The PDK used here is ASAP7 with modified .lib files: the timing, capacitance and power values were changed, while the .lef, .gds and wire RC files are unchanged. All results below are for the modified .lib, and differ from what the original PDK gives.

==> src/rtl/fp16_align_stage_if.sv <==
// fp16_align_stage_if: operand-in / aligned-pair-out handshake bundle for the FP16 align stage.
interface fp16_align_stage_if #(parameter int SHIFT_W = 14);
    logic               in_valid;
    logic               in_ready;
    logic [15:0]        a;
    logic [15:0]        b;
    logic               out_valid;
    logic               out_ready;
    logic [4:0]         exp_out;
    logic [10:0]        big_mant;
    logic [SHIFT_W-1:0] small_aligned;
    logic               sign_big;
    logic               sign_small;
    logic               swap;
    logic               special;
    modport slave (
        input  in_valid, a, b, out_ready,
        output in_ready, out_valid, exp_out, big_mant, small_aligned,
               sign_big, sign_small, swap, special
    );
    modport master (
        output in_valid, a, b, out_ready,
        input  in_ready, out_valid, exp_out, big_mant, small_aligned,
               sign_big, sign_small, swap, special
    );
endinterface

==> src/rtl/fp16_align_stage.sv <==
// fp16_align_stage: two-stage FP16 operand alignment (compare/order, then shift with G/R/S).
module fp16_align_stage #(parameter int SHIFT_W = 14) (
    input logic clk,
    input logic rst,
    fp16_align_stage_if.slave bus
);
    logic [4:0]         ea_d, eb_d, dabs_d;
    logic [10:0]        ma_d, mb_d;
    logic [5:0]         diff_d, ndiff_d;
    logic               swap_d, accept, s2_adv;
    logic [SHIFT_W-1:0] t_d, small_d;
    logic               lost_d;
    logic               s1_valid_q, s1_sb_q, s1_ss_q, s1_swap_q, s1_sp_q;
    logic [4:0]         s1_exp_q, s1_d_q;
    logic [10:0]        s1_big_q, s1_small_q;
    logic               s2_valid_q, s2_sb_q, s2_ss_q, s2_swap_q, s2_sp_q;
    logic [4:0]         s2_exp_q;
    logic [10:0]        s2_big_q;
    logic [SHIFT_W-1:0] s2_small_q;

    // Subnormals (and zero) use an effective exponent of 1 with no hidden bit.
    always_comb begin
        ea_d    = (bus.a[14:10] != 5'd0) ? bus.a[14:10] : 5'd1;
        eb_d    = (bus.b[14:10] != 5'd0) ? bus.b[14:10] : 5'd1;
        ma_d    = {|bus.a[14:10], bus.a[9:0]};
        mb_d    = {|bus.b[14:10], bus.b[9:0]};
        diff_d  = {1'b0, ea_d} - {1'b0, eb_d};
        ndiff_d = 6'd0 - diff_d;
        swap_d  = diff_d[5] | ((diff_d == 6'd0) && (mb_d > ma_d));
        dabs_d  = diff_d[5] ? ndiff_d[4:0] : diff_d[4:0];
    end

    assign s2_adv       = !s2_valid_q || bus.out_ready;
    assign bus.in_ready = !s1_valid_q || s2_adv;
    assign accept       = bus.in_valid && bus.in_ready;

    // Shifts of SHIFT_W or more fall out naturally: the quotient is zero and sticky = |t.
    always_comb begin
        t_d     = {s1_small_q, {(SHIFT_W-11){1'b0}}};
        lost_d  = |(t_d & ~({SHIFT_W{1'b1}} << s1_d_q));
        small_d = (t_d >> s1_d_q) | {{(SHIFT_W-1){1'b0}}, lost_d};
    end

    always_ff @(posedge clk or posedge rst) begin
        if (rst) begin
            s1_valid_q <= 1'b0;
            s1_exp_q   <= '0;
            s1_d_q     <= '0;
            s1_big_q   <= '0;
            s1_small_q <= '0;
            s1_sb_q    <= 1'b0;
            s1_ss_q    <= 1'b0;
            s1_swap_q  <= 1'b0;
            s1_sp_q    <= 1'b0;
        end else if (accept) begin
            s1_valid_q <= 1'b1;
            s1_exp_q   <= swap_d ? eb_d : ea_d;
            s1_d_q     <= dabs_d;
            s1_big_q   <= swap_d ? mb_d : ma_d;
            s1_small_q <= swap_d ? ma_d : mb_d;
            s1_sb_q    <= swap_d ? bus.b[15] : bus.a[15];
            s1_ss_q    <= swap_d ? bus.a[15] : bus.b[15];
            s1_swap_q  <= swap_d;
            s1_sp_q    <= (&bus.a[14:10]) | (&bus.b[14:10]);
        end else if (s2_adv) begin
            s1_valid_q <= 1'b0;
        end
    end

    always_ff @(posedge clk or posedge rst) begin
        if (rst) begin
            s2_valid_q <= 1'b0;
            s2_exp_q   <= '0;
            s2_big_q   <= '0;
            s2_small_q <= '0;
            s2_sb_q    <= 1'b0;
            s2_ss_q    <= 1'b0;
            s2_swap_q  <= 1'b0;
            s2_sp_q    <= 1'b0;
        end else if (s2_adv) begin
            s2_valid_q <= s1_valid_q;
            if (s1_valid_q) begin
                s2_exp_q   <= s1_exp_q;
                s2_big_q   <= s1_big_q;
                s2_small_q <= small_d;
                s2_sb_q    <= s1_sb_q;
                s2_ss_q    <= s1_ss_q;
                s2_swap_q  <= s1_swap_q;
                s2_sp_q    <= s1_sp_q;
            end
        end
    end

    assign bus.out_valid     = s2_valid_q;
    assign bus.exp_out       = s2_exp_q;
    assign bus.big_mant      = s2_big_q;
    assign bus.small_aligned = s2_small_q;
    assign bus.sign_big      = s2_sb_q;
    assign bus.sign_small    = s2_ss_q;
    assign bus.swap          = s2_swap_q;
    assign bus.special       = s2_sp_q;
endmodule

==> src/flat_wrapper.sv <==
// flat-port wrapper written by rule: the top's interface ports become plain ports
module fp16_align_stage_flat 
#(parameter int SHIFT_W = 14)
  (clk, rst, bus_in_valid, bus_a, bus_b, bus_out_ready, bus_in_ready, bus_out_valid, bus_exp_out, bus_big_mant, bus_small_aligned, bus_sign_big, bus_sign_small, bus_swap, bus_special);
  fp16_align_stage_if #(.SHIFT_W(SHIFT_W)) bus_i ();
  input logic clk;
  input logic rst;
  input wire logic [$bits(bus_i.in_valid)-1:0] bus_in_valid;
  input wire logic [$bits(bus_i.a)-1:0] bus_a;
  input wire logic [$bits(bus_i.b)-1:0] bus_b;
  input wire logic [$bits(bus_i.out_ready)-1:0] bus_out_ready;
  output wire logic [$bits(bus_i.in_ready)-1:0] bus_in_ready;
  output wire logic [$bits(bus_i.out_valid)-1:0] bus_out_valid;
  output wire logic [$bits(bus_i.exp_out)-1:0] bus_exp_out;
  output wire logic [$bits(bus_i.big_mant)-1:0] bus_big_mant;
  output wire logic [$bits(bus_i.small_aligned)-1:0] bus_small_aligned;
  output wire logic [$bits(bus_i.sign_big)-1:0] bus_sign_big;
  output wire logic [$bits(bus_i.sign_small)-1:0] bus_sign_small;
  output wire logic [$bits(bus_i.swap)-1:0] bus_swap;
  output wire logic [$bits(bus_i.special)-1:0] bus_special;
  assign bus_i.in_valid = bus_in_valid;
  assign bus_i.a = bus_a;
  assign bus_i.b = bus_b;
  assign bus_i.out_ready = bus_out_ready;
  assign bus_in_ready = bus_i.in_ready;
  assign bus_out_valid = bus_i.out_valid;
  assign bus_exp_out = bus_i.exp_out;
  assign bus_big_mant = bus_i.big_mant;
  assign bus_small_aligned = bus_i.small_aligned;
  assign bus_sign_big = bus_i.sign_big;
  assign bus_sign_small = bus_i.sign_small;
  assign bus_swap = bus_i.swap;
  assign bus_special = bus_i.special;
  fp16_align_stage #(.SHIFT_W(SHIFT_W)) u_core (.clk(clk), .rst(rst), .bus(bus_i));
endmodule
==> config.mk <==
export PLATFORM = asap7
export DESIGN_NAME = fp16_align_stage_flat
export DESIGN_NICKNAME = d
export VERILOG_FILES = /design/src/rtl/fp16_align_stage_if.sv /design/src/rtl/fp16_align_stage.sv /design/src/flat_wrapper.sv
export SDC_FILE = /design/constraint.sdc
export NUM_CORES = 1
export LEC_CHECK = 0
export ABC_CLOCK_PERIOD_IN_PS = 1690
export BUFFER_PORTS_ARGS = -buffer_cell BUFx2_ASAP7_75t_R
export CAP_MARGIN = 20
export CORE_MARGIN = 3
export CORE_UTILIZATION = 55
export CORNER = TC
export DETAILED_ROUTE_END_ITERATION = 7
export HOLD_SLACK_MARGIN = 6.0
export PLACE_DENSITY = 0.85
export SLEW_MARGIN = 20
export SYNTH_ARGS = -nofsm -noshare
export SYNTH_HDL_FRONTEND = slang
export SYNTH_SLANG_ARGS = --single-unit
export TC_NLDM_LIB_FILES = /design/modified/asap7sc7p5t_AO_RVT_TT_nldm_211120.lib /design/modified/asap7sc7p5t_INVBUF_RVT_TT_nldm_220122.lib /design/modified/asap7sc7p5t_OA_RVT_TT_nldm_211120.lib /design/modified/asap7sc7p5t_SIMPLE_RVT_TT_nldm_211120.lib /design/modified/asap7sc7p5t_SEQ_RVT_TT_nldm_220123.lib
export TNS_END_PERCENT = 20
==> constraint.sdc <==
# times in ps, capacitances in fF
create_clock -name clk -period 1690 [get_ports clk]
set_input_delay 84.5 -clock clk [delete_from_list [all_inputs] [get_ports clk]]
set_output_delay 84.5 -clock clk [all_outputs]
set_load 5 [all_outputs]
==> asap7_excerpts/config.mk <==
# From asap7/config.mk (excerpt)
# The design's config.mk overrides what is set with ?=.
export DONT_USE_CELLS          = *x1p*_ASAP7* *xp*_ASAP7*
export DONT_USE_CELLS          += SDF* ICG*
export IO_PLACER_H             ?= M4
export IO_PLACER_V             ?= M5
export MIN_ROUTING_LAYER       ?= M2
export MIN_CLK_ROUTING_LAYER   ?= M4
export MAX_ROUTING_LAYER       ?= M7
==> asap7_excerpts/tech.lef <==
# From asap7/lef/asap7_tech_1x_201209.lef (excerpt)
LAYER M2
  TYPE ROUTING ;
  DIRECTION HORIZONTAL ;
  WIDTH 0.018 ;
  PITCH 0.045 0.036 ;
END M2
LAYER M3
  TYPE ROUTING ;
  DIRECTION VERTICAL ;
  PITCH 0.036 ;
  WIDTH 0.018 ;
END M3
LAYER M4
  TYPE ROUTING ;
  DIRECTION HORIZONTAL ;
  PITCH 0.048 ;
  WIDTH 0.024 ;
END M4
LAYER M5
  TYPE ROUTING ;
  DIRECTION VERTICAL ;
  PITCH 0.048 ;
  WIDTH 0.024 ;
END M5
LAYER M6
  TYPE ROUTING ;
  DIRECTION HORIZONTAL ;
  PITCH 0.064 ;
  WIDTH 0.032 ;
END M6
LAYER M7
  TYPE ROUTING ;
  DIRECTION VERTICAL ;
  PITCH 0.064 ;
  WIDTH 0.032 ;
  TYPE ROUTING ;
  DIRECTION VERTICAL ;
END M7
# From asap7/lef/asap7sc7p5t_28_R_1x_220121a.lef (excerpt)
SITE asap7sc7p5t
  CLASS CORE ;
  SIZE 0.054 BY 0.270 ;
END asap7sc7p5t
==> asap7_excerpts/setRC.tcl <==
# From asap7/setRC.tcl (excerpt)
# Resistance in kohm and capacitance in fF, per um of wire. Final timing uses extracted values instead.
set_layer_rc -layer M2 -resistance 4.62311E-02 -capacitance 1.84542E-01
set_layer_rc -layer M3 -resistance 3.63251E-02 -capacitance 1.53955E-01
set_layer_rc -layer M4 -resistance 2.03083E-02 -capacitance 1.89434E-01
set_layer_rc -layer M5 -resistance 1.93005E-02 -capacitance 1.71593E-01
set_layer_rc -layer M6 -resistance 1.18619E-02 -capacitance 1.76146E-01
set_layer_rc -layer M7 -resistance 1.25311E-02 -capacitance 1.47030E-01
set_wire_rc -signal -resistance 3.23151E-02 -capacitance 1.73323E-01
set_wire_rc -clock -resistance 5.13971E-02 -capacitance 1.44549E-01
==> asap7_excerpts/modified/cells.lib <==
/* modified .lib: these are not the original PDK's values */
/* An excerpt, not the whole library; the values are the modified ones that the flow read. Cells:
   for some kinds of gate, the type with the most instances after synthesis (run 1). It also covers
   part of the worst setup path after synthesis (run 1). Some of that path's arcs have their delay
   table, with only the index points near the path's slews and loads. Of an arc's conditions, only
   those that set its delay on the path are kept. Further tables are examples, with their first few
   index points only. All files have the units and conditions of the first. Other cells, attributes
   and tables are omitted. */
/* /design/modified/asap7sc7p5t_AO_RVT_TT_nldm_211120.lib (modified) */
library (asap7sc7p5t_AO_RVT_TT_nldm_211120) {
  delay_model : table_lookup;
  capacitive_load_unit (1,ff);
  leakage_power_unit : "1pW";
  time_unit : "1ps";
  voltage_unit : "1V";
  nom_voltage : 0.7;
  lu_table_template (delay_template_7x7_x1) {
    variable_1 : input_net_transition;
    variable_2 : total_output_net_capacitance;
  }
  cell (AO21x1_ASAP7_75t_R) {
    area : 0.08748;
    leakage_power () {
      value : 161.373;
    }
    pin (Y) {
      direction : output;
      function : "(A1 * A2) + (B)";
    }
    pin (A1) {
      direction : input;
      capacitance : 0.550465;
    }
    pin (A2) {
      direction : input;
      capacitance : 0.56432;
    }
    pin (B) {
      direction : input;
      capacitance : 0.56503;
    }
  }
  cell (AOI221x1_ASAP7_75t_R) {
    area : 0.20412;
    pin (Y) {
      direction : output;
      function : "(!A1 * !B1 * !C) + (!A1 * !B2 * !C) + (!A2 * !B1 * !C) + (!A2 * !B2 * !C)";
      timing () {
        related_pin : "A2";
        timing_sense : negative_unate;
        timing_type : combinational;
        when : "(A1 * B1 * !B2 * !C)";
        cell_rise (delay_template_7x7_x1) {
          index_1 ("10, 20, 40");
          index_2 ("2.88, 5.76, 11.52");
          values ( \
            "40.9424, 64.93, 112.807", \
            "44.2984, 68.3221, 116.203", \
            "50.3486, 74.3687, 122.267" \
          );
        }
      }
    }
    pin (A1) {
      direction : input;
      capacitance : 0.873454;
    }
    pin (A2) {
      direction : input;
      capacitance : 0.827107;
    }
    pin (B1) {
      direction : input;
      capacitance : 0.87314;
    }
    pin (B2) {
      direction : input;
      capacitance : 0.832694;
    }
    pin (C) {
      direction : input;
      capacitance : 0.860561;
    }
  }
}
/* /design/modified/asap7sc7p5t_INVBUF_RVT_TT_nldm_220122.lib (modified) */
library (asap7sc7p5t_INVBUF_RVT_TT_nldm_211120) {
  lu_table_template (delay_template_7x7_x1) {
    variable_1 : input_net_transition;
    variable_2 : total_output_net_capacitance;
  }
  cell (BUFx2_ASAP7_75t_R) {
    area : 0.0729;
    leakage_power () {
      value : 212.825;
    }
    pin (Y) {
      direction : output;
      function : "A";
    }
    pin (A) {
      direction : input;
      capacitance : 0.747991;
    }
  }
  cell (BUFx6f_ASAP7_75t_R) {
    area : 0.1458;
    pin (Y) {
      direction : output;
      function : "A";
      timing () {
        related_pin : "A";
        timing_sense : positive_unate;
        timing_type : combinational;
        cell_rise (delay_template_7x7_x1) {
          index_1 ("80, 160, 320");
          index_2 ("5.76, 11.52, 23.04");
          values ( \
            "62.7515, 70.7778, 85.4785", \
            "79.6753, 88.1102, 102.86", \
            "101.324, 110.657, 125.864" \
          );
        }
      }
    }
    pin (A) {
      direction : input;
      capacitance : 1.68402;
    }
  }
  cell (INVx1_ASAP7_75t_R) {
    area : 0.04374;
    leakage_power () {
      value : 58.8326;
    }
    pin (Y) {
      direction : output;
      function : "!A";
      timing () {
        related_pin : "A";
        timing_sense : negative_unate;
        timing_type : combinational;
        cell_rise (delay_template_7x7_x1) {
          index_1 ("5, 10, 20");
          index_2 ("0.72, 1.44, 2.88");
          values ( \
            "8.01229, 11.4158, 18.0676", \
            "10.0913, 13.4744, 20.083", \
            "13.4481, 17.7116, 24.5509" \
          );
        }
      }
    }
    pin (A) {
      direction : input;
      capacitance : 0.663323;
    }
  }
}
/* /design/modified/asap7sc7p5t_OA_RVT_TT_nldm_211120.lib (modified) */
library (asap7sc7p5t_OA_RVT_TT_nldm_211120) {
  lu_table_template (delay_template_7x7_x1) {
    variable_1 : input_net_transition;
    variable_2 : total_output_net_capacitance;
  }
  power_lut_template (power_template_7x7_x1) {
    variable_1 : input_transition_time;
    variable_2 : total_output_net_capacitance;
  }
  cell (OA211x2_ASAP7_75t_R) {
    area : 0.11664;
    leakage_power () {
      value : 182.213;
    }
    pin (Y) {
      direction : output;
      function : "(A1 * B * C) + (A2 * B * C)";
      timing () {
        related_pin : "A1";
        timing_sense : positive_unate;
        timing_type : combinational;
        cell_rise (delay_template_7x7_x1) {
          index_1 ("20, 40");
          index_2 ("1.44, 2.88");
          values ( \
            "60.408, 68.5969", \
            "71.7675, 79.9896" \
          );
        }
      }
      internal_power () {
        related_pin : "C";
        when : "(!A1 * A2 * B)";
        rise_power (power_template_7x7_x1) {
          index_1 ("5, 10");
          index_2 ("1.44, 2.88, 5.76");
          values ( \
            "0.167855, 0.173368, 0.180413", \
            "0.166097, 0.171735, 0.179263" \
          );
        }
      }
    }
    pin (A1) {
      direction : input;
      capacitance : 0.58571;
    }
    pin (A2) {
      direction : input;
      capacitance : 0.62029;
    }
    pin (B) {
      direction : input;
      capacitance : 0.472574;
    }
    pin (C) {
      direction : input;
      capacitance : 0.485345;
    }
  }
}
/* /design/modified/asap7sc7p5t_SIMPLE_RVT_TT_nldm_211120.lib (modified) */
library (asap7sc7p5t_SIMPLE_RVT_TT_nldm_211120) {
  lu_table_template (delay_template_7x7_x1) {
    variable_1 : input_net_transition;
    variable_2 : total_output_net_capacitance;
  }
  power_lut_template (power_template_7x7_x1) {
    variable_1 : input_transition_time;
    variable_2 : total_output_net_capacitance;
  }
  cell (AND2x2_ASAP7_75t_R) {
    area : 0.08748;
    leakage_power () {
      value : 136.305;
    }
    pin (Y) {
      direction : output;
      function : "(A * B)";
      timing () {
        related_pin : "A";
        timing_sense : positive_unate;
        timing_type : combinational;
        cell_rise (delay_template_7x7_x1) {
          index_1 ("5, 10, 20");
          index_2 ("1.44, 2.88, 5.76");
          values ( \
            "39.6356, 46.9444, 59.6427", \
            "42.1063, 49.393, 62.1403", \
            "46.8151, 54.0893, 66.804" \
          );
        }
      }
    }
    pin (A) {
      direction : input;
      capacitance : 0.512326;
    }
    pin (B) {
      direction : input;
      capacitance : 0.557901;
    }
  }
  cell (FAx1_ASAP7_75t_R) {
    area : 0.20412;
    pin (CON) {
      direction : output;
      function : "(!A * !B) + (!A * !CI) + (!B * !CI)";
    }
    pin (SN) {
      direction : output;
      function : "(A * B * !CI) + (A * !B * CI) + (!A * B * CI) + (!A * !B * !CI)";
      timing () {
        related_pin : "CI";
        timing_sense : non_unate;
        timing_type : combinational;
        cell_rise (delay_template_7x7_x1) {
          index_1 ("80, 160, 320");
          index_2 ("2.88, 5.76");
          values ( \
            "133.552, 205.085", \
            "158.785, 238.345", \
            "193.941, 287.053" \
          );
        }
      }
    }
    pin (A) {
      direction : input;
      capacitance : 2.53947;
    }
    pin (B) {
      direction : input;
      capacitance : 2.77543;
    }
    pin (CI) {
      direction : input;
      capacitance : 2.0773;
    }
  }
  cell (MAJx2_ASAP7_75t_R) {
    area : 0.13122;
    leakage_power () {
      value : 287.096;
    }
    pin (Y) {
      direction : output;
      function : "(A * B) + (A * C) + (B * C)";
    }
    pin (A) {
      direction : input;
      capacitance : 0.830689;
    }
    pin (B) {
      direction : input;
      capacitance : 1.56752;
    }
    pin (C) {
      direction : input;
      capacitance : 1.33302;
    }
  }
  cell (NAND2x1_ASAP7_75t_R) {
    area : 0.08748;
    leakage_power () {
      value : 86.6737;
    }
    pin (Y) {
      direction : output;
      function : "(!A) + (!B)";
      timing () {
        related_pin : "A";
        timing_sense : negative_unate;
        timing_type : combinational;
        cell_fall (delay_template_7x7_x1) {
          index_1 ("80, 160");
          index_2 ("0.72, 1.44, 2.88");
          values ( \
            "22.6364, 28.5129, 37.7596", \
            "26.5405, 34.8716, 47.8439" \
          );
        }
      }
      internal_power () {
        related_pin : "B";
        rise_power (power_template_7x7_x1) {
          index_1 ("5, 10");
          index_2 ("0.72, 1.44");
          values ( \
            "0.254002, 0.264106", \
            "0.24401, 0.251926" \
          );
        }
      }
    }
    pin (A) {
      direction : input;
      capacitance : 1.23773;
    }
    pin (B) {
      direction : input;
      capacitance : 1.23791;
    }
  }
  cell (NOR2x1_ASAP7_75t_R) {
    area : 0.08748;
    leakage_power () {
      value : 109.964;
    }
    pin (Y) {
      direction : output;
      function : "(!A * !B)";
      timing () {
        related_pin : "A";
        timing_sense : negative_unate;
        timing_type : combinational;
        cell_rise (delay_template_7x7_x1) {
          index_1 ("5, 10");
          index_2 ("0.72, 1.44");
          values ( \
            "15.7635, 20.5287", \
            "18.3173, 23.1201" \
          );
        }
      }
    }
    pin (A) {
      direction : input;
      capacitance : 1.06144;
    }
    pin (B) {
      direction : input;
      capacitance : 1.07821;
    }
  }
  cell (OR2x2_ASAP7_75t_R) {
    area : 0.08748;
    leakage_power () {
      value : 159.197;
    }
    pin (Y) {
      direction : output;
      function : "(A) + (B)";
    }
    pin (A) {
      direction : input;
      capacitance : 0.623262;
    }
    pin (B) {
      direction : input;
      capacitance : 0.64054;
    }
  }
  cell (OR4x2_ASAP7_75t_R) {
    area : 0.11664;
    pin (Y) {
      direction : output;
      function : "(A) + (B) + (C) + (D)";
      timing () {
        related_pin : "D";
        timing_sense : positive_unate;
        timing_type : combinational;
        cell_fall (delay_template_7x7_x1) {
          index_1 ("5, 10");
          index_2 ("1.44, 2.88, 5.76");
          values ( \
            "52.6983, 58.1625, 66.7509", \
            "53.922, 59.3937, 67.989" \
          );
        }
      }
    }
    pin (A) {
      direction : input;
      capacitance : 0.73093;
    }
    pin (B) {
      direction : input;
      capacitance : 0.67844;
    }
    pin (C) {
      direction : input;
      capacitance : 0.674439;
    }
    pin (D) {
      direction : input;
      capacitance : 0.695858;
    }
  }
  cell (TIEHIx1_ASAP7_75t_R) {
    area : 0.04374;
    leakage_power () {
      value : 1.67475;
    }
    pin (H) {
      direction : output;
      function : "1";
    }
  }
  cell (XNOR2x2_ASAP7_75t_R) {
    area : 0.16038;
    leakage_power () {
      value : 274.383;
    }
    pin (Y) {
      direction : output;
      function : "(A * B) + (!A * !B)";
      timing () {
        related_pin : "A";
        timing_sense : positive_unate;
        timing_type : combinational;
        when : "B";
        cell_rise (delay_template_7x7_x1) {
          index_1 ("5, 10");
          index_2 ("1.44, 2.88, 5.76");
          values ( \
            "24.3551, 28.4654, 35.524", \
            "25.6392, 29.7489, 36.809" \
          );
        }
      }
    }
    pin (A) {
      direction : input;
      capacitance : 1.32281;
    }
    pin (B) {
      direction : input;
      capacitance : 1.27887;
    }
  }
}
/* /design/modified/asap7sc7p5t_SEQ_RVT_TT_nldm_220123.lib (modified) */
library (asap7sc7p5t_SEQ_RVT_TT_nldm_220123) {
  lu_table_template (delay_template_7x7) {
    variable_1 : input_net_transition;
    variable_2 : total_output_net_capacitance;
  }
  power_lut_template (passive_power_template_7x1) {
    variable_1 : input_transition_time;
  }
  cell (DFFASRHQNx1_ASAP7_75t_R) {
    area : 0.37908;
    leakage_power () {
      value : 421.29;
    }
    pin (QN) {
      direction : output;
      function : "IQN";
      timing () {
        related_pin : "CLK";
        timing_sense : non_unate;
        timing_type : rising_edge;
        cell_rise (delay_template_7x7) {
          index_1 ("5, 10");
          index_2 ("0.72, 1.44, 2.88");
          values ( \
            "101.033, 111.251, 128.053", \
            "104.431, 114.645, 131.459" \
          );
        }
      }
    }
    pin (CLK) {
      direction : input;
      capacitance : 0.578624;
      internal_power () {
        when : "(!D * !RESETN * !SETN * !QN)";
        rise_power (passive_power_template_7x1) {
          index_1 ("5, 10, 20");
          values ( \
            "0.344448, 0.340699, 0.334404" \
          );
        }
      }
    }
    pin (D) {
      direction : input;
      capacitance : 0.702099;
    }
    pin (RESETN) {
      direction : input;
      capacitance : 0.924737;
    }
    pin (SETN) {
      direction : input;
      capacitance : 1.34931;
    }
    ff (IQN,IQNN) {
      clear : "!SETN";
      clocked_on : "CLK";
      next_state : "!D";
      preset : "!RESETN";
    }
  }
}
The following results are with the modified .lib, not the original.
Word level (Yosys, flattened, before mapping)
Index checks and enable logic that the tools add are counted.

Bits in registers: 72. Word-level logic and storage cells: 53. Bits of input ports: 36. Output and inout bits: 36.

Reduce and logical (&&, ||, !) cells: 16. Bitwise operators: 5. Shift operators: 2. $add $sub $neg: 2. Muxes and demuxes: 10. $lt $le $gt $ge: 1.

Operators with widths (count): $mux W11 (2); $mux W5 (4); $and A14 B14 Y14 (1); $not A14 Y14 (1); $or A14 B1 Y14 (1); $reduce_or A14 Y1 (1); $shl A14 B5 Y14 const A (1); $shr A14 B5 Y14 (1); $gt A11 B11 Y1 (1); $reduce_and A5 Y1 (2); $reduce_bool A5 Y1 (2); $reduce_or A5 Y1 (2); $logic_not A6 Y1 (1); $sub A5 B5 Y6 (1); $sub A1 B5 Y5 const A (1); $mux W1 (4); $logic_and A1 B1 Y1 (2); $logic_not A1 Y1 (2); $logic_or A1 B1 Y1 (2); $or A1 B1 Y1 (2); $reduce_and A2 Y1 (1); $reduce_bool A2 Y1 (1).

Longest topological paths before layout
Gate-level depths: netlist (run 1).

Depth in word-level cells: 7. Gate-level depth with buffers: 13. Gate-level depth less buffers: 11.

Least setup slack after synthesis (run 1)
Ideal clock, no wire load.

Path kind: input-to-reg. Start: input port bus_b[14]. End: register u_core.s1_ss_q. Cell stages on the path: 12. Setup time: 54.8 ps. Arrival: 829.6 ps. Path slack: 805.6 ps. Path buffers: 2. Cell sequence: OR4x2 > AOI221x1 > FAx1 > FAx1 > NAND2x1 > OR4x1 > AO21x1 > OA21x2 > BUFx6f > AOI21x1 > BUFx6f > OA211x2.

Cells in the longest elaborated chain, start to end: 7.

Ends and longest elaborated chain: start, declared (line flat_wrapper.sv:10) `input wire logic [$bits(bus_i.b)-1:0] bus_b;`; $reduce_bool A5 Y1 (line fp16_align_stage.sv:24) `eb_d = (bus.b[14:10] != 5'd0) ? bus.b[14:10] : 5'd1;`; $mux W5 (line fp16_align_stage.sv:24); $sub A5 B5 Y6 (line fp16_align_stage.sv:27) `diff_d = {1'b0, ea_d} - {1'b0, eb_d};`; $logic_not A6 Y1 (line fp16_align_stage.sv:29) `swap_d = diff_d[5] | ((diff_d == 6'd0) && (mb_d > ma_d));`; $logic_and A1 B1 Y1 (line fp16_align_stage.sv:29); $or A1 B1 Y1 (*) (line fp16_align_stage.sv:29); $mux W1 (*) (line fp16_align_stage.sv:62) `s1_ss_q <= swap_d ? bus.a[15] : bus.b[15];`; end signal, assigned (line fp16_align_stage.sv:62); end, declared (line fp16_align_stage.sv:13) `logic s1_valid_q, s1_sb_q, s1_ss_q, s1_swap_q, s1_sp_q;`.

Mark *: on every way between the ends. The rest lies on a longest branch, timed or not. A chain may end at the register's enable or synchronous reset.

Worst setup path in the final report (run 1)
Start: input port bus_b[11]. End: register u_core.s1_big_q[8].

Cells in the longest elaborated chain, start to end: 7.

Ends and longest elaborated chain: $reduce_bool A5 Y1 (line fp16_align_stage.sv:24); $mux W5 (line fp16_align_stage.sv:24); $sub A5 B5 Y6 (line fp16_align_stage.sv:27); $logic_not A6 Y1 (line fp16_align_stage.sv:29); $logic_and A1 B1 Y1 (line fp16_align_stage.sv:29); $or A1 B1 Y1 (*) (line fp16_align_stage.sv:29); $mux W11 (*) (line fp16_align_stage.sv:59) `s1_big_q <= swap_d ? mb_d : ma_d;`; end signal, assigned (line fp16_align_stage.sv:59); end, declared (line fp16_align_stage.sv:15) `logic [10:0] s1_big_q, s1_small_q;`.

Marks and branches as above.

Use of the excerpt's cells after synthesis (run 1)
Cells by type: INVx1 (count 76, area 3.324 um^2); DFFASRHQNx1 (count 72, area 27.294 um^2); NAND2x1 (count 69, area 6.036 um^2); OA211x2 (count 40, area 4.666 um^2); AO21x1 (count 36, area 3.149 um^2); BUFx2 (count 27, area 1.968 um^2); OR2x2 (count 19, area 1.662 um^2); AND2x2 (count 14, area 1.225 um^2); XNOR2x2 (count 13, area 2.085 um^2); NOR2x1 (count 13, area 1.137 um^2); MAJx2 (count 6, area 0.787 um^2); AOI221x1 (count 4, area 0.816 um^2); BUFx6f (count 3, area 0.437 um^2); FAx1 (count 2, area 0.408 um^2); OR4x2 (count 1, area 0.117 um^2); TIEHIx1 (count 1, area 0.044 um^2); other types (20) (count 128, area 17.613 um^2); all cells (count 524, area 72.769 um^2).

Cell delays on the worst setup path before layout (run 1)
Ideal clock, no wire load.

Path kind: input-to-reg. Input arrival: 84.5 ps.

Arc by arc: OR4x2 (arc D->Y, transitions fall->fall, slew at the input 0.0 ps, fanout 2, output load 2.34 fF, arc delay 54.9 ps, output arrival 139.4 ps); AOI221x1 (arc A2->Y, transitions fall->rise, slew at the input 23.9 ps, fanout 4, output load 4.49 fF, arc delay 58.9 ps, output arrival 198.3 ps); FAx1 (arc CI->CON, transitions rise->fall, slew at the input 95.9 ps, fanout 2, output load 3.41 fF, arc delay 78.9 ps, output arrival 277.2 ps); FAx1 (arc CI->SN, transitions fall->rise, slew at the input 97.8 ps, fanout 3, output load 2.93 fF, arc delay 140.4 ps, output arrival 417.6 ps); NAND2x1 (arc A->Y, transitions rise->fall, slew at the input 142.9 ps, fanout 1, output load 0.70 fF, arc delay 25.5 ps, output arrival 443.1 ps); OR4x1 (arc D->Y, transitions fall->fall, slew at the input 31.6 ps, fanout 2, output load 1.80 fF, arc delay 54.8 ps, output arrival 497.9 ps); AO21x1 (arc B->Y, transitions fall->fall, slew at the input 27.2 ps, fanout 1, output load 0.67 fF, arc delay 37.4 ps, output arrival 535.3 ps); OA21x2 (arc A1->Y, transitions fall->fall, slew at the input 14.2 ps, fanout 1, output load 1.68 fF, arc delay 53.0 ps, output arrival 588.2 ps); BUFx6f (arc A->Y, transitions fall->fall, slew at the input 24.1 ps, fanout 9, output load 7.98 fF, arc delay 48.2 ps, output arrival 636.4 ps); AOI21x1 (arc B->Y, transitions fall->rise, slew at the input 25.8 ps, fanout 9, output load 7.42 fF, arc delay 62.2 ps, output arrival 698.7 ps); BUFx6f (arc A->Y, transitions rise->rise, slew at the input 111.1 ps, fanout 10, output load 5.80 fF, arc delay 69.4 ps, output arrival 768.1 ps); OA211x2 (arc A1->Y, transitions rise->rise, slew at the input 29.4 ps, fanout 1, output load 0.70 fF, arc delay 61.6 ps, output arrival 829.6 ps).

Arrival: 829.6 ps. Data required time: 1635.2 ps. Path slack: 805.6 ps.

The following results are with the modified .lib, not the original.
==> results of run 1 <==
-- layer usage --
metal	share of wire (%)	global-route usage [%]	vias up
M7	0	0	-
M6	0	0	0
M5	4.1	1.96	0
M4	16	3.10	50
M3	46	11.7	406
M2	33	13.2	2866
M1	-	-	2001
-- where the power goes --
group | total [uW] | switching, uW | internal, uW
Sequential | 84.4 | 9.34 | 75.0
Combinational | 85.2 | 49.0 | 36.1
Clock | 43.2 | 23.1 | 20.1
-- cell type report --
class                   count  area (um^2)
multi-input cells         343         39.5
clock inverters             3        0.554
flip-flops and latches     72         27.3
inverters                  76         3.35
tie cells                  72         3.15
repair buffers             88         6.65
fillers                   646         41.9
well taps                  82         2.39
clock buffers              13         1.94
-- cells in the final DEF (no fill, tap or decap), drive strengths merged, types with 3 or more instances in the layout --
master,synthesis,layout
AOI21,4,4
AO22,7,7
BUF,32,101
AND3,5,5
XOR2,3,3
AOI221,4,4
OR2,19,19
OA21,36,36
XNOR2,13,13
OR3,11,11
MAJ,6,6
AO211,27,27
AND4,3,3
OR4,4,4
DFFASRHQN,72,72
AND2,14,14
OAI21,5,5
AND5,3,3
TIEHI,1,72
OA211,40,40
AO21,36,36
AO32,7,7
INV,76,78
NOR2,13,13
NAND2,69,69
-- synth_stat cells (all sizes together) --
master	n	area share, %
FA	2	0.56
OA21	36	5.0
OAI21	5	0.80
XOR2	3	0.66
DFFASRHQN	72	38
AO222	1	0.24
AO211	27	8.7
NAND3	2	0.44
AO22	7	1.3
OR2	19	2.3
OA211	40	6.4
INV	76	4.6
NOR2	13	1.6
AO21	36	4.3
OR4	4	0.58
AND3	5	0.60
MAJ	6	1.1
AOI22	2	0.40
AND2	14	1.7
AO32	7	1.1
AO221	2	0.40
AND5	3	0.48
BUF	32	3.5
NAND2	69	8.3
XNOR2	13	2.9
AO31	1	0.32
OR5	2	0.32
OAI22	2	0.40
AND4	3	0.42
TIEHI	1	0.060
AOI21	4	0.64
AOI221	4	1.1
OR3	11	1.3
-- per-stage QoR --
| stage | setup slack (ps) | hold slack, ps |
|---|---|---|
| 2_1_floorplan | 806 | 81.4 |
| 3_3_place_gp | 642 | 108 |
| 3_5_place_dp | 623 | 108 |
| 4_1_cts | 771 | 17.3 |
| 5_1_grt | 814 | 16.2 |
| 6_report | 832 | 16.8 |
-- kinds of logic after synthesis --
kind of cell,share of synthesized area [%]
simple gates,18.0
other cells,0.0601
flops,37.5
compound gates,31.2
buf+inv,8.11
xor+xnor,3.53
fa+ha+maj,1.64
-- worst paths after layout --
kind                                             start                          end  slack (ps)  cells past startpoint
setup / recovery                             bus_b[11]           u_core.s1_big_q[8]         832                     14
hold / removal                                     rst          u_core.bus.sign_big          17                      4
setup reg to reg                     u_core.s1_valid_q               u_core.s1_ss_q         906                      6
hold reg to reg            u_core.bus.small_aligned[0]  u_core.bus.small_aligned[0]         113                      1
max in group asynchronous                          rst       u_core.bus.big_mant[9]        1436                      5
min in group clk                             bus_a[15]               u_core.s1_sb_q          21                      3
-- worst max-delay path: cells and delay by family --
family                     cells  cell delay, ps
buffers and inverters          5             300
and+or+nand+nor                1              69
adders and majority gates      4             272
AOI/OAI and AO/OA              4             220
-- sequential cells by signal, indices dropped and copies added, names as in the netlist --
register	cells
u_core.bus.small_aligned	14
u_core.bus.big_mant	11
u_core.s1_big_q	11
u_core.s1_small_q	11
u_core.bus.exp_out	5
u_core.s1_d_q	5
u_core.s1_exp_q	5
u_core.bus.out_valid	1
u_core.bus.sign_big	1
u_core.bus.sign_small	1
u_core.bus.special	1
u_core.bus.swap	1
u_core.s1_sb_q	1
u_core.s1_sp_q	1
u_core.s1_ss_q	1
u_core.s1_swap_q	1
u_core.s1_valid_q	1
-- timing repair --
| action | in CTS | in global routing |
|---|---|---|
| setup buffers | 0 | 0 |
| hold endpoints to repair | 42 | 0 |
| hold buffers | 5 | 0 |
| setup endpoints to repair | 0 | 0 |
==> qor.yml, run 1 <==
outcome:
  status: "complete, no violations"
placed_design:
  dp_hpwl_mm: 1.25
  place.gp.congestion: 0.608
  postPlaceCellArea_um2: 81.8
  port_buffers: 71
  dpl.cell_count: 726
clocking:
  clock-sinks: 72
  insertion_delay_ps: 138
  cts_made_buffers: 9
  cts_tree: "built"
  clkTransAtPathRegs_ps: 53
  htreeDepth: 3
  clk_path_buf_depth: 2
  cts_root_buf: "BUFx4"
  cts_resized: 0
routing:
  route.m3.wl_um: 729
  dr.pass1.iters: 4
  drt-wirelength-per-cell_um: 2.09
  routed_wirelength_mm: 1.57
  dr_wl_m4_um: 256
  num_vias: 5323
  viasPerCell: 7.11
  ant_nets: 0
  drc: 0
  first_iter_violations: 178
  drt-m2-wl_um: 517
timing:
  finalCritPeriodShare_pct: 50.7
  fmax_mhz: 1170
  worstMarginPinSlew_ps: 241
  rsz0062_at_grt: "no"
  slew_headroom_pct: 24.7
  fin_crit_ps: 858
  fin_skew_ps: 11.3
  slew_violations: 0
  finalSetupViolCount: 0
  hold_violations: 0
  setup-tns-final_ps: 0
power_and_ir_drop:
  power_density_nw_per_um2: 2510
  irDropWorstVdd_mv: 0.843
  total_power_uw: 213
  p_leak_uw: 0.0738
floorplan:
  die_w_um: 17.5
  core.rowCount: 41
  io_pins: 72
  coreArea_um2: 127
  initial_core_util_pct: 57.4
  die_area_um2: 306
  die_h_um: 17.5
logic_synthesis:
  yosysWarnings: 1
  yosysUniqueCellTypes: 36
  ys_ff_latch: 72
  netlist_instances: 524
  netlist_area_um2: 72.8
  ys_seq_area_share_pct: 37.5
  synth_area_per_cell_um2: 0.139
cells_and_area:
  fin_util_pct: 67.0
  nNetsFinal: 700
  layout-drive-gt1-share_pct: 39.9
  stdcell_count: 749
  n_antenna_cell: 0
  fin_area_um2: 84.9
  area_growth_syn_to_layout_pct: 16.6
critical_path:
  slowest_stage: "OA211x2"
  cp_max_fo: 27
  crit_type: "in -> reg"
  cp-end-kind: "register"
  cp_cell_sequence: "BUFx2 -> OR4x2 -> AOI221x1 -> FAx1 -> FAx1 -> INVx1 -> MAJx2 -> MAJx2 -> INVx1 -> AOI21x1 -> BUFx3 -> AOI21x1 -> BUFx3 -> OA211x2"
  worst_setup_path_start_kind: "primary input"
  critPathMaxStageDelay_ps: 95
  required_ps: 1787
  arrival_ps: 954
min_path:
  hold_path_class: "in -> async"
global_routing:
  grt_overflow: 0
  grt_max_degree: 42
  grt_usage_pct: 6.12
  grt_pass1_vias: 4761
  grt_pass1_wl_mm: 2.43
run:
  maxCapViolations: 0
Note: power is estimated with default switching activity, not from simulation.
==> inputs of run 2 (changes only) <==
--- a/config.mk
+++ b/config.mk
@@ -5,11 +5,12 @@
 export SDC_FILE = /design/constraint.sdc
 export NUM_CORES = 1
 export LEC_CHECK = 0
-export ABC_CLOCK_PERIOD_IN_PS = 1690
+export ABC_AREA = 1
+export ABC_CLOCK_PERIOD_IN_PS = 732
 export BUFFER_PORTS_ARGS = -buffer_cell BUFx2_ASAP7_75t_R
 export CAP_MARGIN = 20
 export CORE_MARGIN = 3
-export CORE_UTILIZATION = 55
+export CORE_UTILIZATION = 53
 export CORNER = TC
 export DETAILED_ROUTE_END_ITERATION = 7
 export HOLD_SLACK_MARGIN = 6.0
==> constraint.sdc (replaced) <==
# times in ps, capacitances in fF
create_clock -name clk -period 732 [get_ports clk]
set_input_delay 36.6 -clock clk [delete_from_list [all_inputs] [get_ports clk]]
set_output_delay 36.6 -clock clk [all_outputs]
set_load 5 [all_outputs]
The following results are with the modified .lib, not the original.
==> qor.yml, run 2 <==
timing:
  slew_violations: 0  # unchanged
  fin_skew_ps: 8.53  # -2.74 ps
  finalSetupViolCount: 0  # unchanged
  slew_headroom_pct: 26.6  # +1.9 points
  fin_crit_ps: 710
  worstMarginPinSlew_ps: 235  # -6.16 ps
  finalCritPeriodShare_pct: 97.0
  fin_ws_ps: 22.0  # -810 ps
  hold_violations: 0  # unchanged
  fmax_mhz: 1410
  rsz0062_at_grt: "no"
cells_and_area:
  layout_common_cells: "BUFx2, INVx1, NOR2x1"
  num-fill-cells: 668  # +3.4%
  n_antenna_cell: 0  # unchanged
  ff_latch_area_um2: 27.3  # unchanged
  area_growth_syn_to_layout_pct: 25.6
  nNetsFinal: 865  # +24%
  largest_reg_flops: 14  # unchanged
  layout_commonest_cell: "BUFx2"
  layout-drive-gt1-share_pct: 36.8  # -3.1 points
  multi_input_area_um2: 37.8  # -4.4%
  fin_util_pct: 69.5  # +2.5 points
floorplan:
  die_w_um: 17.8  # +1.7%
  die_h_um: 17.8  # +1.7%
  core.rowCount: 42  # +2.4%
  coreArea_um2: 133  # +5.3%
  initial_core_util_pct: 55.3  # -2.1 points
  io_pins: 72  # unchanged
  die_area_um2: 317  # +3.5%
routing:
  first_iter_violations: 107  # -40%
  viasPerCell: 6.15  # -13%
  drt-wirelength-per-cell_um: 1.75  # -16%
  drc: 0  # unchanged
  ant_nets: 0  # unchanged
  dr.pass1.iters: 4  # unchanged
  num_vias: 5636  # +5.9%
  routed_wirelength_mm: 1.61  # +2.5%
power_and_ir_drop:
  total_power_uw: 566  # +170%
  irDropWorstVdd_mv: 2.13  # +150%
  p_leak_uw: 0.0828  # +12%
  power_density_nw_per_um2: 6100  # +140%
clocking:
  clock-sinks: 72  # unchanged
  htreeDepth: 3  # unchanged
  cts_made_buffers: 9  # unchanged
  cts_root_buf: "BUFx4"
  cts_tree: "built"
  cts_setup_buffers: 0  # unchanged
  clkTransAtPathRegs_ps: 49  # -3 ps
  clk_path_buf_depth: 2  # unchanged
  insertion_delay_ps: 139  # about the same
logic_synthesis:
  synth.area.top_cells: "DFFASRHQNx1, AOI21x1, NOR2x1"
  yosys.area.top_type_share_pct: 37.0  # -0.55 points
  synth_ff_type: "DFFASRHQNx1"
  ys_ff_latch: 72  # unchanged
  yosysMostFrequentCell: "INVx1"
  ys_seq_area_share_pct: 37.0  # -0.55 points
  synth.top_cells.by_count: "INVx1, NOR2x1, DFFASRHQNx1, AOI21x1, AO21x1"
  netlist_area_um2: 73.8  # +1.5%
  yosysTopAreaCell: "DFFASRHQNx1"
  yosysUniqueCellTypes: 40  # +11%
  netlist_instances: 594  # +13%
  synth-async-reset-ratio_pct: 100  # unchanged
  synth_area_per_cell_um2: 0.124  # -10%
  yosysWarnings: 1  # unchanged
global_routing:
  grt_overflow: 0  # unchanged
  m2_usage_pct: 13.1  # -0.13 points
  use_m4_pct: 2.77  # -0.33 points
  busiest_layer: "M2"
  grt_usage_pct: 6.20  # +0.081 points
  grt_use_m3_pct: 12.3  # +0.61 points
  grt_max_degree: 44  # +4.8%
  grt_pass1_vias: 5302  # +11%
  grt_pass1_wl_mm: 2.59  # +6.5%
critical_path:
  cp-end-kind: "register"
  crit_type: "in -> reg"
  r2r-end: "u_core.bus.small_aligned[0]"
  reg2reg_depth: 7  # +1
  critPathMaxStageDelay_ps: 117  # +23 ps
  startpoint: "bus_b[11]"
  worst_setup_path_start_kind: "primary input"
  crit_end: "u_core.s1_big_q[5]"
  cp_max_fo: 24  # -11%
  r2r-start: "u_core.s1_d_q[1]"
  slowest_stage: "FAx1"
  cp_cell_sequence: "BUFx2 -> BUFx2 -> NOR3x1 -> AOI21x1 -> NOR2x2 -> FAx1 -> FAx1 -> INVx1 -> OR4x1 -> INVx1 -> NAND2x1 -> INVx1 -> AOI21x1 -> BUFx6f -> OR2x2 -> AOI21x1 -> BUFx2 -> INVx2 -> BUFx2"
  reg2reg_setup_slack_ps: 92  # -814 ps
  crit_top_cell: "BUFx2"
  required_ps: 836  # -951 ps
  arrival_ps: 814  # -140 ps
run:
  maxCapViolations: 0  # unchanged
placed_design:
  place.gp.congestion: 0.603  # -0.81%
  dp_hpwl_mm: 1.24  # -0.64%
  pre_cts_ws_ps: -21.5  # -645 ps
  port_buffers: 71  # unchanged
min_path:
  hold_path_class: "in -> reg"
outcome:
  status: "complete, no violations"
-- run 2: cell types whose count changed in the layout (fill, tap and decap cells not counted), moves of 27 or more --
cell | previous run | this run
INVx1 | 75 | 106
OA211x2 | 40 | 0
BUFx2 | 76 | 151
NOR2x1 | 13 | 82
NAND2x1 | 69 | 26
AOI21x1 | 4 | 70
INVx2 | 0 | 30
OA21x2 | 36 | 9
AO211x2 | 27 | 0
-- run 2: worst min-delay path by stage --
| stage | start | endpoint | cells past startpoint |
|---|---|---|---|
| global route | bus_b[14] | u_core.s1_exp_q[4] | 4 |
| detailed placement | rst | u_core.bus.exp_out[1] | 2 |
| global placement | rst | u_core.bus.exp_out[3] | 2 |
| finish | bus_b[14] | u_core.s1_exp_q[0] | 6 |
| CTS | bus_a[14] | u_core.s1_exp_q[0] | 7 |
| floorplan | bus_b[11] | u_core.s1_exp_q[1] | 3 |
-- run 2: stage by stage --
step	hold WS, ps	cell area (um^2)	TNS [ps]	std cells
finish	13.2	92.8	0	916
global route	6.84	92.8	0	916
CTS	7.94	92.8	0	916
detailed placement	63.9	84.8	-450	819
global placement	63.3	84.8	0	819
floorplan	68.0	77.3	-13.7	665
-- run 2: layer usage --
metal  up-vias  share of wire (%)  routed length (um)
M1        2225                  -                   -
M2        3010                 35                 565
M3         348                 49                 781
M4          53                 12                 194
M5           0                4.0                  65
M6           0                  0                   0
M7           -                  0                   0
-- run 2: cell families (layout without fill, tap and decap cells) --
group	count (synthesis)	after routing	synth area share (%)
AO/OA/AOI/OAI	157	157	23.3
other	1	72	0.0592
adder cells (fa/ha/maj)	6	6	1.28
flip-flops	72	72	37.0
XOR/XNOR	20	20	4.34
buffers and inverters	163	330	12.0
AND/OR/NAND/NOR	175	175	22.0
-- run 2: timing repair --
action / 4_1_cts / 5_1_grt
endpoints found under the setup margin: 0 / 5
hold endpoints to repair: 75 / 0
hold buffers: 81 / 0
-- run 2: worst max-delay path: cells and delay by family --
kind	cells	cell delay, ps
AOI/OAI and AO/OA	3	95
and+or+nand+nor	5	167
buffers and inverters	9	308
adders and majority gates	2	197
-- run 2: layout make-up --
type	instances	share of cell area, %
clock buffers	13	1.81
clock inverters	3	0.314
inverters	139	7.18
multi-input cells	358	40.8
flip-flops and latches	72	29.4
well taps	84	2.64
tie cells	72	3.40
repair buffers	175	14.5
-- run 2: where the power goes --
part | leakage, uW | internal [uW] | total (uW) | switching, uW
clock | 0.00379 | 38.1 | 89.4 | 51.3
combinational | 0.0611 | 107 | 271 | 164
sequential | 0.0179 | 181 | 205 | 24.0
==> inputs of run 3 (changes only) <==
--- a/config.mk
+++ b/config.mk
@@ -6,11 +6,11 @@
 export NUM_CORES = 1
 export LEC_CHECK = 0
 export ABC_AREA = 1
-export ABC_CLOCK_PERIOD_IN_PS = 732
+export ABC_CLOCK_PERIOD_IN_PS = 740
 export BUFFER_PORTS_ARGS = -buffer_cell BUFx2_ASAP7_75t_R
 export CAP_MARGIN = 20
 export CORE_MARGIN = 3
-export CORE_UTILIZATION = 53
+export CORE_UTILIZATION = 55
 export CORNER = TC
 export DETAILED_ROUTE_END_ITERATION = 7
 export HOLD_SLACK_MARGIN = 6.0
==> constraint.sdc (replaced) <==
# times in ps, capacitances in fF
create_clock -name clk -period 740 [get_ports clk]
set_input_delay 37 -clock clk [delete_from_list [all_inputs] [get_ports clk]]
set_output_delay 37 -clock clk [all_outputs]
set_load 5 [all_outputs]
The following results are with the modified .lib, not the original.
==> qor.yml, run 3 (synthesized netlist as in run 2, its figures left out) <==
cells_and_area:
  multi_input_area_um2: 37.8  # unchanged
  ff_latch_area_um2: 27.3  # unchanged
  num-fill-cells: 602  # -9.9%
  nNetsFinal: 877  # +1.4%
  fin_area_um2: 94.6  # +2.0%
  largest_reg_flops: 14  # unchanged
  stdcell_count: 928  # +1.3%
  layout_common_cells: "BUFx2, INVx1, NOR2x1"
  n_antenna_cell: 0  # unchanged
  area_growth_syn_to_layout_pct: 28.1
  layout_commonest_cell: "BUFx2"
  layout-drive-gt1-share_pct: 37.7  # +0.90 points
global_routing:
  grt_pass1_vias: 5461  # +3.0%
  grt_overflow: 0  # unchanged
  grt_max_degree: 44  # unchanged
  grt_pass1_wl_mm: 2.74  # +5.6%
  grt_usage_pct: 6.80  # +0.60 points
floorplan:
  coreArea_um2: 131  # -1.8%
  die_w_um: 17.6  # -1.2%
  io_pins: 72  # unchanged
  die_area_um2: 309  # -2.4%
  die_h_um: 17.6  # -1.2%
  initial_core_util_pct: 56.4  # +1.0 points
  core.rowCount: 42  # unchanged
timing:
  finalCritPeriodShare_pct: 96.0
  fin_skew_ps: 9.85  # +1.32 ps
  setup-tns-final_ps: 0  # unchanged
  worstMarginPinSlew_ps: 235  # +0.192 ps
  hold_violations: 0  # unchanged
  finalSetupViolCount: 0  # unchanged
  fin_crit_ps: 710
  slew_violations: 0  # unchanged
  hold_slack_ps: 8.96  # -4.20 ps
  slew_headroom_pct: 26.6  # -0.060 points
  fmax_mhz: 1410
  rsz0062_at_grt: "no"
power_and_ir_drop:
  p_comb_share_pct: 46.9  # -1.0 points
  p_int_uw: 336  # +3.1%
  share_seq_of_total_power_pct: 34.7  # -1.6 points
  swShare_pct: 42.2  # -0.14 points
  p_switching_uw: 246  # +2.5%
  p_leak_uw: 0.0858  # +3.7%
  power_density_nw_per_um2: 6150  # +0.85%
  irDropWorstVdd_mv: 2.00  # -5.9%
  pwr-share-clk_pct: 18.4  # +2.6 points
clocking:
  cts_root_buf: "BUFx4"
  clkTransAtPathRegs_ps: 55  # +5 ps
  cts_tree: "built"
  insertion_delay_ps: 141  # +3 ps
  htreeDepth: 3  # unchanged
  clk_path_buf_depth: 2  # unchanged
  clock-sinks: 72  # unchanged
  cts_made_buffers: 9  # unchanged
placed_design:
  port_buffers: 71  # unchanged
  postPlaceCellArea_um2: 84.9  # +0.10%
  dpl.cell_count: 820  # +0.12%
  place.gp.congestion: 0.590  # -2.1%
  dp_hpwl_mm: 1.23  # -0.61%
routing:
  dr.pass1.iters: 4  # unchanged
  ant_nets: 0  # unchanged
  drc: 0  # unchanged
  routed_wirelength_mm: 1.72  # +7.2%
  drt-wirelength-per-cell_um: 1.86  # +5.8%
  num_vias: 5763  # +2.3%
  first_iter_violations: 170  # +59%
  viasPerCell: 6.21  # +0.93%
critical_path:
  required_ps: 848  # +12 ps
  cp_max_fo: 8  # -67%
  worst_setup_path_start_kind: "primary input"
  cp-end-kind: "register"
  crit_type: "in -> reg"
  arrival_ps: 818  # +4 ps
run:
  maxCapViolations: 0  # unchanged
min_path:
  hold_path_class: "in -> async"
outcome:
  status: "complete, no violations"
## run 3: what timing repair did
action	CTS	global route
setup buffers	0	3
setup endpoints to repair	0	7
endpoints found under the hold margin	76	1
hold buffers	86	2
## run 3: area by class of cell
cell class | instances | area share, %
Multi-Input combinational cell | 358 | 40.0
Inverter | 139 | 7.04
Sequential cell | 72 | 28.9
Tie cell | 72 | 3.33
Clock buffer | 12 | 2.11
Clock inverter | 4 | 0.925
Timing Repair Buffer | 187 | 15.2
Tap cell | 84 | 2.59
## run 3: power by group through the flow
stage / Combinational (uW) / Sequential [uW] / Clock (uW)
global route: 287 / 204 / 111
finish: 273 / 202 / 107
floorplan: 212 / 205 / 0
detailed placement: 258 / 207 / 0
CTS: 272 / 202 / 107
global placement: 253 / 208 / 0
## run 3: path summary, 6_finish.rpt
kind / cells past startpoint / endpoint / slack (ps) / from
hold reg to reg: 1 / u_core.bus.small_aligned[0] / 114 / u_core.bus.small_aligned[0]
setup reg to reg: 8 / u_core.s1_big_q[3] / 102 / u_core.bus.out_valid
hold / removal: 5 / u_core.bus.exp_out[3] / 9 / rst
setup / recovery: 19 / u_core.s1_big_q[9] / 30 / bus_b[11]
max in group asynchronous: 5 / u_core.bus.exp_out[4] / 653 / rst
min in group clk: 7 / u_core.s1_sb_q / 12 / bus_a[15]
## run 3: through the flow
step	util [%]	setup WS (ps)	power [uW]
after floorplan	-	0.690	417
final	72.2	29.9	582
after detailed placement	64.8	-17.0	465
after global placement	64.6	4.19	461
after global routing	72.2	5.85	603
after CTS	71.8	18.0	581
## run 3: per-layer routing
metal / wire (um) / global-route usage (%) / share of wire (%) / vias to the layer above
M7: 0 / 0 / 0 / -
M6: 0 / 0 / 0 / 0
M5: 51 / 1.80 / 3.0 / 0
M4: 227 / 3.03 / 13 / 52
M3: 841 / 13.6 / 49 / 383
M2: 601 / 14.7 / 35 / 3079
M1: - / - / - / 2249
## run 3: critical path: stages
cell and delay (ps):
BUFx2 26, BUFx2 43, NOR3x1 36, AOI21x1 41
NOR2x2 36, FAx1 81, FAx1 102, INVx1 33
OR4x1 55, INVx1 19, NAND2x1 15, INVx1 14
AOI21x1 39, BUFx2 90, AOI21x1 31, AOI21x1 25
BUFx2 48, INVx2 11, BUFx2 33
